### src/rtl/apu_pkg.sv
// Shared definitions for the APU serial link (encoder and decoder side).
// Holds the frame geometry constants, the serialiser FSM state type and a
// helper that packs an address/data pair into the word shifted out LSB first.
package apu_pkg;

    localparam int unsigned APU_ADDR_W = 3;
    localparam int unsigned APU_DATA_W = 8;
    localparam int unsigned WORD_W     = APU_ADDR_W + APU_DATA_W;
    // start + address + data + stop
    localparam int unsigned FRAME_BITS = 13;

    typedef enum logic [1:0] {
        IDLE  = 2'd0,
        SHIFT = 2'd1,
        STOP  = 2'd2,
        GAP   = 2'd3
    } apu_state_e;

    // Address occupies the low bits so it leaves the shifter first.
    function automatic logic [WORD_W-1:0] apu_pack(input logic [APU_ADDR_W-1:0] addr,
                                                   input logic [APU_DATA_W-1:0] data);
        return {data, addr};
    endfunction

endpackage

### src/rtl/apu_fifo.sv
// Synchronous show-ahead FIFO buffering APU register writes.
// Ports:
//   clk, rst          - clock, synchronous active-high reset (empties the FIFO)
//   push, push_data   - write request; ignored while full
//   pop               - consume the head entry; ignored while empty
//   pop_data          - head entry, valid whenever empty is low
//   full, empty       - occupancy flags, derived from the registered count
module apu_fifo #(
    parameter int unsigned DEPTH = 4,
    parameter int unsigned WIDTH = 11
) (
    input  logic             clk,
    input  logic             rst,
    input  logic             push,
    input  logic [WIDTH-1:0] push_data,
    input  logic             pop,
    output logic [WIDTH-1:0] pop_data,
    output logic             full,
    output logic             empty
);

    localparam int unsigned PTR_W = (DEPTH > 1) ? $clog2(DEPTH) : 1;
    localparam logic [PTR_W-1:0] PTR_LAST = PTR_W'(DEPTH - 1);
    localparam logic [PTR_W:0]   COUNT_FULL = (PTR_W + 1)'(DEPTH);

    logic [WIDTH-1:0] mem [DEPTH];
    logic [PTR_W-1:0] wr_ptr_q;
    logic [PTR_W-1:0] rd_ptr_q;
    logic [PTR_W:0]   count_q;
    logic             do_push;
    logic             do_pop;

    assign full     = (count_q == COUNT_FULL);
    assign empty    = (count_q == '0);
    assign do_push  = push && !full;
    assign do_pop   = pop && !empty;
    assign pop_data = mem[rd_ptr_q];

    always_ff @(posedge clk) begin
        if (do_push) begin
            mem[wr_ptr_q] <= push_data;
        end
    end

    always_ff @(posedge clk) begin
        if (rst) begin
            wr_ptr_q <= '0;
            rd_ptr_q <= '0;
            count_q  <= '0;
        end else begin
            if (do_push) begin
                wr_ptr_q <= (wr_ptr_q == PTR_LAST) ? '0 : wr_ptr_q + 1'b1;
            end
            if (do_pop) begin
                rd_ptr_q <= (rd_ptr_q == PTR_LAST) ? '0 : rd_ptr_q + 1'b1;
            end
            if (do_push && !do_pop) begin
                count_q <= count_q + 1'b1;
            end else if (do_pop && !do_push) begin
                count_q <= count_q - 1'b1;
            end
        end
    end

endmodule

### src/rtl/apu_encoder.sv
// APU register-write serialiser. Buffers (addr, data) writes and sends each as a
// 13-bit frame (start 0, addr LSB first, data LSB first, stop 1) followed by one
// idle bit, over a continuously running sck/sdi pair.
// Ports:
//   clk, rst           - system clock, synchronous active-high reset
//   wr_valid, wr_ready - write handshake; wr_ready is simply "FIFO not full"
//   wr_addr, wr_data   - APU register index and value
//   sck                - bit clock, low for the first half of each bit period
//   sdi                - serial data, changes only when sck falls
//   busy               - FIFO non-empty or a frame still on the wire
module apu_encoder
    import apu_pkg::*;
#(
    parameter int unsigned CLKS_PER_BIT = 16,
    parameter int unsigned FIFO_DEPTH   = 4
) (
    input  logic                  clk,
    input  logic                  rst,
    input  logic                  wr_valid,
    output logic                  wr_ready,
    input  logic [APU_ADDR_W-1:0] wr_addr,
    input  logic [APU_DATA_W-1:0] wr_data,
    output logic                  sck,
    output logic                  sdi,
    output logic                  busy
);

    localparam int unsigned DIV_W = $clog2(CLKS_PER_BIT);
    localparam logic [DIV_W-1:0] DIV_LAST = DIV_W'(CLKS_PER_BIT - 1);
    localparam logic [DIV_W-1:0] DIV_HALF = DIV_W'(CLKS_PER_BIT / 2);
    localparam logic [3:0]       BITS_LAST = 4'(WORD_W);

    logic [DIV_W-1:0]  div_q;
    apu_state_e        state_q;
    logic [WORD_W-1:0] shreg_q;
    logic [3:0]        bit_cnt_q;
    logic              sdi_q;

    logic              fifo_full;
    logic              fifo_empty;
    logic              fifo_push;
    logic              fifo_pop;
    logic [WORD_W-1:0] fifo_word;
    logic              bit_end;

    // Decisions are taken on the last cycle of a bit period so that the
    // registered sdi changes exactly on the following bit-boundary cycle.
    assign bit_end   = (div_q == DIV_LAST);
    assign fifo_push = wr_valid && !fifo_full && !rst;
    assign fifo_pop  = bit_end && !fifo_empty && !rst &&
                       ((state_q == IDLE) || (state_q == GAP));

    assign wr_ready = !fifo_full;
    assign sck      = (div_q >= DIV_HALF);
    assign sdi      = sdi_q;
    assign busy     = !fifo_empty || (state_q != IDLE);

    apu_fifo #(
        .DEPTH (FIFO_DEPTH),
        .WIDTH (WORD_W)
    ) u_fifo (
        .clk       (clk),
        .rst       (rst),
        .push      (fifo_push),
        .push_data (apu_pack(wr_addr, wr_data)),
        .pop       (fifo_pop),
        .pop_data  (fifo_word),
        .full      (fifo_full),
        .empty     (fifo_empty)
    );

    always_ff @(posedge clk) begin
        if (rst) begin
            div_q     <= '0;
            state_q   <= IDLE;
            shreg_q   <= '0;
            bit_cnt_q <= '0;
            sdi_q     <= 1'b1;
        end else begin
            div_q <= bit_end ? '0 : div_q + 1'b1;
            if (bit_end) begin
                unique case (state_q)
                    IDLE, GAP: begin
                        if (!fifo_empty) begin
                            sdi_q     <= 1'b0;
                            shreg_q   <= fifo_word;
                            bit_cnt_q <= '0;
                            state_q   <= SHIFT;
                        end else begin
                            sdi_q   <= 1'b1;
                            state_q <= IDLE;
                        end
                    end
                    SHIFT: begin
                        if (bit_cnt_q == BITS_LAST) begin
                            sdi_q   <= 1'b1;
                            state_q <= STOP;
                        end else begin
                            sdi_q     <= shreg_q[0];
                            shreg_q   <= shreg_q >> 1;
                            bit_cnt_q <= bit_cnt_q + 1'b1;
                        end
                    end
                    STOP: begin
                        sdi_q   <= 1'b1;
                        state_q <= GAP;
                    end
                    default: begin
                        sdi_q   <= 1'b1;
                        state_q <= IDLE;
                    end
                endcase
            end
        end
    end

endmodule
### config.mk
export PLATFORM = ihp-sg13g2
export DESIGN_NAME = apu_encoder
export DESIGN_NICKNAME = d
export VERILOG_FILES = /design/src/rtl/apu_pkg.sv /design/src/rtl/apu_fifo.sv /design/src/rtl/apu_encoder.sv
export SDC_FILE = /design/constraint.sdc
export NUM_CORES = 1
export LEC_CHECK = 0
export ABC_AREA = 1
export BUFFER_PORTS_ARGS = -buffer_cell sg13g2_buf_2
export CAP_MARGIN = 20
export CORE_ASPECT_RATIO = 0.75
export CORE_MARGIN = 35
export CORE_UTILIZATION = 48
export CTS_BUF_LIST = sg13g2_buf_4
export CTS_CLUSTER_SIZE = 4
export DETAILED_ROUTE_END_ITERATION = 6
export GPL_ROUTABILITY_DRIVEN = 0
export GPL_TIMING_DRIVEN = 0
export PLACE_DENSITY = 0.67
export REMOVE_ABC_BUFFERS = 1
export SETUP_SLACK_MARGIN = 0.02
export SLEW_MARGIN = 20
export SYNTH_ARGS = -nofsm -noshare
export SYNTH_HDL_FRONTEND = slang
export SYNTH_SLANG_ARGS = --single-unit
### constraint.sdc
create_clock -name clk -period 1.05 [get_ports clk]
set_input_delay 0.21 -clock clk [delete_from_list [all_inputs] [get_ports clk]]
set_output_delay 0.21 -clock clk [all_outputs]
set_load 0.1 [all_outputs]
; ---- After elaboration in Yosys (flattened, before gate mapping)
; Memory sizes are Yosys's and may differ from the RTL's. A register that Yosys moved wholly into a read port is not among the register bits.
; Index checks and enable logic that the tools add are counted.
[op_classes]
magnitude_cmp = 1
reduce_logical = 25
n_eq_ne = 11
add_sub_neg = 6
mux = 20
[ops]
columns = cell, count
row1 = two-way mux 11 bit, 2
row2 = one-hot mux 11 bit (2 select lines), 1
row3 = two-way mux 2 bit, 5
row4 = logical AND 1 bit, 9
row5 = adder 4 x 1 -> 4 bit (second input constant), 2
row6 = == test 2 bit (second input constant), 4
row7 = == test 4 bit (second input constant), 2
row8 = two-way mux 4 bit, 2
row9 = one-hot mux 4 bit (2 select lines), 1
row10 = two-way mux 3 bit, 2
row11 = inequality test 2 bit (second input constant), 3
row12 = one-hot mux 2 bit (3 select lines), 1
row13 = nonzero test 2 bit, 3
row14 = zero test 1 bit, 5
row15 = two-way mux 1 bit, 5
row16 = adder 2 x 1 -> 2 bit (second input constant), 2
row17 = greater-or-equal comparator 4 bit (second input constant), 1
row18 = AND reduction 4 bit, 1
row19 = OR reduction 2 bit, 2
row20 = adder 3 x 1 -> 3 bit (second input constant), 1
row21 = == test 3 bit (second input constant), 1
row22 = zero test 3 bit, 1
row23 = one-hot mux 1 bit (3 select lines), 1
row24 = subtractor 3 x 1 -> 3 bit (second input constant), 1
row25 = 4 further kinds, 5
[totals]
elab_cells = 72
n_memories = 1
mem_bits_rw = 44
in_bits = 14
ff_bits = 29
output_inout_bits = 4
[memory_table]
columns = name, words, width, rd, rd_ports_with_merged_regs, wr, line
row1 = u_fifo.mem, 4, 11, 1, 1, 1, apu_fifo.sv:26  ; logic [WIDTH-1:0] mem [DEPTH];

; ---- Logic depth before layout (Yosys ltp)
; Gate-level depths: netlist of the first run.
[depth]
ltp_word = 9
depth_mapped = 12
mapped_depth_nobuf = 11

; ---- Modules after synthesis
; A second synthesis of the first run with hierarchy kept.
[unflattened]
hier_cells = 447
hier_area_um2 = 6867.1
[modules_own_cells]
columns = mod, seq_area_each_um2, instances, area_per_inst_um2, cells_per_inst
row1 = apu_fifo, 2596.4, 1, 4495.7, 278
row2 = apu_encoder, 1077.8, 1, 2371.4, 169

; ---- Worst setup path before layout of the first run
; OpenSTA, ideal clock, no wires.
[synth_timing]
path_kind = flip-flop to output port
start = register u_fifo.count_q[0]
end = output port busy
required_ns = 0.840
setup_slack_ns = -0.178
n_path_buf = 0
stages_incl_launch_ff = 5
arrival_ns = 1.018
cell_sequence = dfrbpq_1 nor2_2 nand2_1 inv_1 nand3_1
[synth_via]
elab_chain_len = 3
[synth_rtl]
columns = element, line
row1 = "start, declared", apu_fifo.sv:29  ; logic [PTR_W:0] count_q;
row2 = "start signal, assigned", apu_fifo.sv:58  ; count_q <= count_q + 1'b1;
row3 = "start signal, assigned", apu_fifo.sv:60  ; count_q <= count_q - 1'b1;
row4 = zero test 3 bit, apu_fifo.sv:34  ; assign empty = (count_q == '0);
row5 = zero test 1 bit, apu_encoder.sv:56  ; assign busy = !fifo_empty || (state_q != IDLE);
row6 = logical OR 1 bit, apu_encoder.sv:56
row7 = "end, declared", apu_encoder.sv:25  ; output logic busy
; No other way between the ends.

; ---- Worst setup path after layout of the first run
[layout_timing]
start = register u_fifo.count_q[0]
end = memory u_fifo.mem[3][9]
[layout_via]
elab_chain_len = 7
[layout_rtl]
columns = element, line
row1 = == test 3 bit *, apu_fifo.sv:33  ; assign full = (count_q == COUNT_FULL);
row2 = zero test 1 bit *, "apu_fifo.sv:35, apu_encoder.sv:49"
row3 = logical AND 1 bit (2 in series), apu_encoder.sv:49  ; assign fifo_push = wr_valid && !fifo_full && !rst;
row4 = logical AND 1 bit *, apu_fifo.sv:35  ; assign do_push = push && !full;
row5 = two-way mux 1 bit *, apu_fifo.sv:40  ; if (do_push) begin
row6 = two-way mux 1 bit (not written as such) *, apu_fifo.sv:41  ; mem[wr_ptr_q] <= push_data;
row7 = "end, declared", apu_fifo.sv:26
; Mark *: on every way between the ends. The rest lies on a longest branch, timed or not.

==> results of run 1 <==
[report_power, final]
group | switching (mW) | internal (mW)
sequential | 0.131 | 4.34
clock | 0.659 | 0.603
combinational | 0.308 | 0.262
[through the flow]
stage	total power [mW]	instance area (um^2)	setup TNS [ns]	worst slack (ns)	instances
2_1_floorplan	4.78	6720	-14.69	-0.276	452
3_3_place_gp	4.88	6870	-29.42	-0.622	469
3_5_place_dp	4.92	7120	-30.34	-0.606	503
4_1_cts	6.26	8320	-0.446	-0.107	575
5_1_grt	6.53	8770	-12.05	-0.246	588
6_report	6.30	8770	-5.90	-0.141	588
[worst paths after layout]
check	start	end	slack (ns)	depth (start not counted)
worst max-delay path	u_fifo.count_q[0]	u_fifo.mem[3][9]	-0.14	13
worst min-delay path	wr_data[5]	u_fifo.mem[3][8]	0.14	3
worst max register to register	u_fifo.count_q[0]	u_fifo.mem[3][9]	-0.14	13
worst min register to register	u_fifo.mem[2][9]	u_fifo.mem[2][9]	0.29	2
[cells by family (layout without fill, tap and decap cells)]
family | after synthesis | count (layout) | synth area share [%]
AO/OA/AOI/OAI | 119 | 119 | 17.3
AND/OR/NAND/NOR | 141 | 141 | 17.9
flip-flops | 75 | 75 | 57.8
XOR/XNOR | 3 | 3 | 0.685
other | 1 | 75 | 0.114
buffers and inverters | 59 | 175 | 6.19
[critical path, stage by stage, from the launching register on]
cell and delay, ns:
sg13g2_dfrbpq_2 0.20, sg13g2_nor2_2 0.06, sg13g2_buf_2 0.08, sg13g2_nand2_2 0.05, sg13g2_nand2_2 0.05, sg13g2_inv_2 0.04
sg13g2_nand2_2 0.07, sg13g2_inv_2 0.04, sg13g2_nand2_2 0.07, sg13g2_nor2_2 0.11, sg13g2_buf_2 0.12, sg13g2_buf_8 0.09
sg13g2_nor2_2 0.03, sg13g2_a21oi_1 0.06
[flip-flops by register name, summed over array words and instances (netlist names), named ones only]
| signal | cells |
|---|---|
| u_fifo.wr_ptr_q | 2 |
| bit_cnt_q | 4 |
| u_fifo.count_q | 3 |
| state_q | 2 |
| u_fifo.mem | 44 |
| div_q | 4 |
| u_fifo.rd_ptr_q | 2 |
| sdi | 1 |
| shreg_q | 11 |
[routing by layer]
layer	vias to the layer above	share of wire, %	GRT usage [%]
Metal1	1667	-	-
Metal5	-	0	0
Metal4	0	5.4	0.190
Metal3	95	41	7.88
Metal2	1430	53	11.8
[layout make-up]
cell class | instances | area share (%)
inverter | 39 | 2.86
multi-input combinational | 263 | 28.5
clock inverter | 5 | 0.310
tie | 75 | 6.21
sequential | 75 | 42.1
timing repair buffer | 114 | 17.2
clock buffer | 17 | 2.82
[cell usage after synthesis]
library cell	number	area, um^2
sg13g2_a21oi_1	38	345
sg13g2_a22oi_1	12	130
sg13g2_and2_1	1	9.07
sg13g2_buf_1	9	65.3
sg13g2_buf_2	9	81.6
sg13g2_buf_4	2	29.0
sg13g2_dfrbpq_1	75	3670
sg13g2_inv_1	36	196
sg13g2_inv_2	3	21.8
sg13g2_nand2_1	60	435
sg13g2_nand2_2	9	98.0
sg13g2_nand3_1	4	36.3
sg13g2_nand4_1	1	10.9
sg13g2_nor2_1	44	319
sg13g2_nor2_2	5	54.4
sg13g2_nor2b_1	3	27.2
sg13g2_nor2b_2	2	25.4
sg13g2_nor3_1	10	90.7
sg13g2_nor3_2	2	32.7
sg13g2_o21ai_1	69	626
sg13g2_tiehi	1	7.26
sg13g2_xnor2_1	2	29.0
sg13g2_xor2_1	1	14.5
[what timing repair did]
item	4_1_cts	5_1_grt
pin swaps	19	35
endpoints found under the hold margin	0	0
gates resized for setup	111	58
setup buffers	57	23
setup endpoints to repair	70	75
hold buffers	0	0
==> reports/metrics.cfg, run 1 <==
[setup_path]
critical_path_peak_fanout = 8
cp_data_required_time_ns = 1.21
setup.worst_path.start_class = register
worst-setup-path-type = register to register
timing.critical_path.to_type = register
timing.critical_path.arrival_ns = 1.35

[routing]
via_per_inst = 5.43
wl_mm = 13.0
drc = 0
routedLengthmetal2_mm = 6.93
postRouteAntennaNets = 0
dr.first_iter.drc_count = 192
wl_per_cell_um = 22.0
detailroute.via_count = 3192
dr.pass1.iters = 4
metal3RoutedLength_mm = 5.32
wl_metal4_um = 704

[logic_synthesis]
yosysSeqAreaShare_pct = 57.8
synth.distinct_cells = 23
postSynthRegisterBits = 75
post_synthesis_average_cell_area_um2 = 16.0
synthesis.instances = 398
yosys_warnings = 1
mappedNetlistArea_mm2 = 0.00636

[placed_design]
dp_hpwl_mm = 7.97
placement.io_buffers = 17

[sta]
slew_violations = 0
setup_viol = 70
max-slew-margin-rel_pct = 91.0
drv_fanout = 1
worst_slew_pin_slew_ns = 0.227
timing.hold.ws_ns = 0.142
final.period_utilization_pct = 113
post-route-min-period_ns = 1.19
unrepaired_setup_endpoints_after_global_routing = yes
setup_slack_ns = -0.141
finClkSkew_ns = 0.00829
max_freq_ghz = 0.839
final_hold_viol_count = 0

[global_route]
grt_start_max_net_pins = 17
antenna_found_initial = 0
via_count_of_the_first_global_routing_pass = 3190
gr-total-overflow = 0
grt_pass1_wl_mm = 19.4
groute.usage.overall_pct = 4.85

[cells_and_area]
final_cell_utilization_of_the_core_pct = 70.0
fin_nets = 599
post_route_cells_drive_above_1_share_pct = 28.7
fillers = 570
final_common_cell = sg13g2_tiehi
layout_common_cells = sg13g2_tiehi, sg13g2_o21ai_1, sg13g2_dfrbpq_1, sg13g2_buf_1, sg13g2_nand2_1
syn2layout_area_growth_pct = 37.8
storage_cell_area_mm2 = 0.00369
n_antenna_cell = 0
multi_input_comb_area_mm2 = 0.00250

[cts]
tritoncts_num_sinks = 75
maximum_root_to_sink_buffer_count = 2
cts-htree-levels = 4
clock_latency_ns = 0.29
clockRootBuffer = sg13g2_buf_4
cts.clk_slew.worst_paths_ns = 0.04
tritoncts_clock_tree = built
tritoncts.num_buffers = 17

[min_path]
hold_path.class = input port to register

[die]
floorplan.die.width_um = 203
floorplan.initialDensity_pct = 50.8
num_io_pins = 18
std_cell_rows = 25
die-area_mm2 = 0.0344
floorplan.tapcells = 0
die_h_um = 170
core_area_mm2 = 0.0125

[run_status]
violated_checks = fanout limit, setup timing
run_status = complete, but fails checks

[power_and_ir_drop]
areal_power_density_over_the_cells_mw_per_mm2 = 719
static-leakage-power_nw = 299
vdd_drop_max_uv = 8900

[run]
cap_violations = 0

(Power assumes the default switching activity.)
==> run 2: changes to the inputs <==
CORE_UTILIZATION = 50   (was 48)
PLACE_DENSITY = 0.7   (was 0.67)
==> run 2 against run 1 <==
The flow still finishes with violations (fanout limit, setup timing); total power grew 1.2%; setup slack worse by 0.11 ns; via count up 5.1%; worst hold slack improved by 0.0065 ns; utilization grew 3.5 points; combinational power is 13% higher; maximum frequency down 8.7%; critical endpoint is now u_fifo.count_q[2]; final area increased by 3.0%; largest power group unchanged; wire length increased by 11%; clock-buffer cell count stayed put; critical path depth is 1 lower.
==> reports/metrics.cfg, run 2 (synthesis results as in run 1) <==
[cts]
clockRootBuffer = sg13g2_buf_4
maximum_root_to_sink_buffer_count = 2
clock_latency_ns = 0.29
cts.clk_slew.worst_paths_ns = 0.04
hold_buffers = 0
tritoncts_num_sinks = 75
cts-htree-levels = 4
tritoncts.num_buffers = 17
tritoncts_clock_tree = built

[global_route]
via_count_of_the_first_global_routing_pass = 3281
grt_pass1_wl_mm = 21.1
grt_start_max_net_pins = 17
groute.usage.overall_pct = 5.48
gr-total-overflow = 0
antenna_found_initial = 0

[sta]
setup_viol = 71
final.period_utilization_pct = 124
finClkSkew_ns = 0.00633
worst_slew_pin_slew_ns = 0.226
unrepaired_setup_endpoints_after_global_routing = yes
drv_fanout = 1
max-slew-margin-rel_pct = 91.0
slew_violations = 0
setup_slack_ns = -0.255
max_freq_ghz = 0.766
final_hold_viol_count = 0
timing.hold.ws_ns = 0.149
post-route-min-period_ns = 1.31
setup_tns_ns = -9.66

[routing]
postRouteAntennaNets = 0
via_per_inst = 5.78
dr.pass1.iters = 5
detailroute.via_count = 3356
wl_per_cell_um = 24.8
wl_mm = 14.4
dr.first_iter.drc_count = 220
drc = 0

[die]
floorplan.die.width_um = 200
floorplan.tapcells = 0
core_area_mm2 = 0.0123
std_cell_rows = 25
die-area_mm2 = 0.0336
floorplan.initialDensity_pct = 51.7
die_h_um = 168
num_io_pins = 18

[min_path]
min_delay_path_depth = 3
hold_path.class = input port to register

[run_status]
violated_checks = fanout limit, setup timing
run_status = complete, but fails checks

[setup_path]
timing.reg2reg.worst_path_depth = 12
critPathLaunch = u_fifo.count_q[0]
timing.critical_path.to_type = register
setup.worst_path.start_class = register
worst_r2r_startpoint = u_fifo.count_q[0]
path_depth = 12
cp_common_cell = sg13g2_buf_1
worst_setup_path_endpoint = u_fifo.count_q[2]
timing.critical_path.arrival_ns = 1.47
critical_path_peak_fanout = 4
ordered_cell_list_for_the_critical_path = nor2_2, buf_1, buf_1, buf_1, buf_1, buf_1, buf_1, nand4_1, buf_1, nand2_2, nand2_1, nor2b_1
critical-path-top-delay-family = buffers and inverters
critical_path.n_buffers_inverters = 7
reg2reg_setup_slack_ns = -0.26
worst-setup-path-type = register to register
slowest_delay_ns = 0.20
endpoint_of_the_worst_register_to_register_path = u_fifo.count_q[2]
critical_path.slowest_cell = sg13g2_dfrbpq_2
cp_data_required_time_ns = 1.22

[power_and_ir_drop]
areal_power_density_over_the_cells_mw_per_mm2 = 706
clock_power_share_pct = 19.8
internal-power_mw = 5.24
power.share.combinational_pct = 10.1
switching_power_mw = 1.13
sequentialPowerShare_pct = 70.1
fin_total_pwr_mw = 6.38
static-leakage-power_nw = 287
switching_share_pct = 17.8
vdd_drop_max_uv = 6260

[cells_and_area]
stdcell_area_mm2 = 0.00903
largest-register = u_fifo.mem
layout_common_cells = sg13g2_tiehi, sg13g2_o21ai_1, sg13g2_dfrbpq_1, sg13g2_nand2_1, sg13g2_buf_1
largest_reg_flops = 44
fin_nets = 592
post_route_cells_drive_above_1_share_pct = 29.4
storage_cell_area_mm2 = 0.00369
multi_input_comb_area_mm2 = 0.00251
reg.largest.list = u_fifo.mem x44, shreg_q x11
final_common_cell = sg13g2_tiehi
n_antenna_cell = 0
syn2layout_area_growth_pct = 42.0
fillers = 485

[run]
cap_violations = 0

[placed_design]
dp_hpwl_mm = 8.23
dpl_worst_slack_ns = -0.742
postPlaceCellArea_mm2 = 0.00713
placement.io_buffers = 17

-- run 2: changes by cell type in the layout (fill, tap and decap cells not counted), sizes merged --
cell / previous run / this run
buf: 131 / 124
-- run 2: repair_timing --
item / in CTS / in global routing
setup buffers: 49 / 22
pin swaps: 17 / 26
setup endpoints to repair: 71 / 75
gates resized for setup: 141 / 46
-- run 2: layer usage --
metal / wire, um / vias to the layer above / global-route usage, %
Metal4: 1180 / 8 / 0.374
Metal5: 72 / - / 0
Metal1: - / 1655 / -
Metal3: 5770 / 171 / 8.37
Metal2: 7380 / 1522 / 13.7
-- run 2: area by class of cell --
cell class,instances,share of cell area [%]
tie cells,75,6.03
clock buffers,17,2.73
flip-flops and latches,75,40.8
clock inverters,5,0.301
multi-input cells,263,27.8
repair buffers,107,19.7
inverters,39,2.53
-- run 2: worst min path at each step --
stage,start,endpoint
6_report,wr_addr[0],u_fifo.mem[3][0]
5_1_grt,wr_data[1],u_fifo.mem[3][4]
4_1_cts,wr_data[1],u_fifo.mem[3][4]
3_5_place_dp,div_q[0],div_q[0]
3_3_place_gp,div_q[0],div_q[0]
2_1_floorplan,div_q[0],div_q[0]
-- run 2: power groups by stage --
| stage | Clock [mW] | Sequential, mW | Combinational, mW |
|---|---|---|---|
| after floorplan | 0 | 4.46 | 0.320 |
| after global placement | 0 | 4.48 | 0.396 |
| after detailed placement | 0 | 4.49 | 0.429 |
| after CTS | 1.28 | 4.46 | 0.546 |
| after global routing | 1.42 | 4.49 | 0.712 |
| final | 1.26 | 4.47 | 0.644 |
-- run 2: worst register-to-register path, stage delays in order (launching register included) --
cell             delay [ns]
sg13g2_dfrbpq_2        0.20
sg13g2_nor2_2          0.11
sg13g2_buf_1           0.10
sg13g2_buf_1           0.07
sg13g2_buf_1           0.06
sg13g2_buf_1           0.07
sg13g2_buf_1           0.08
sg13g2_buf_1           0.08
sg13g2_nand4_1         0.15
sg13g2_buf_1           0.12
sg13g2_nand2_2         0.03
sg13g2_nand2_1         0.05
sg13g2_nor2b_1         0.08
-- run 2: through the flow --
stage | utilization (%) | cells
floorplan | - | 452
global placement | 55.9 | 469
detailed placement | 58.0 | 504
CTS | 69.9 | 570
global route | 73.5 | 581
finish | 73.5 | 581
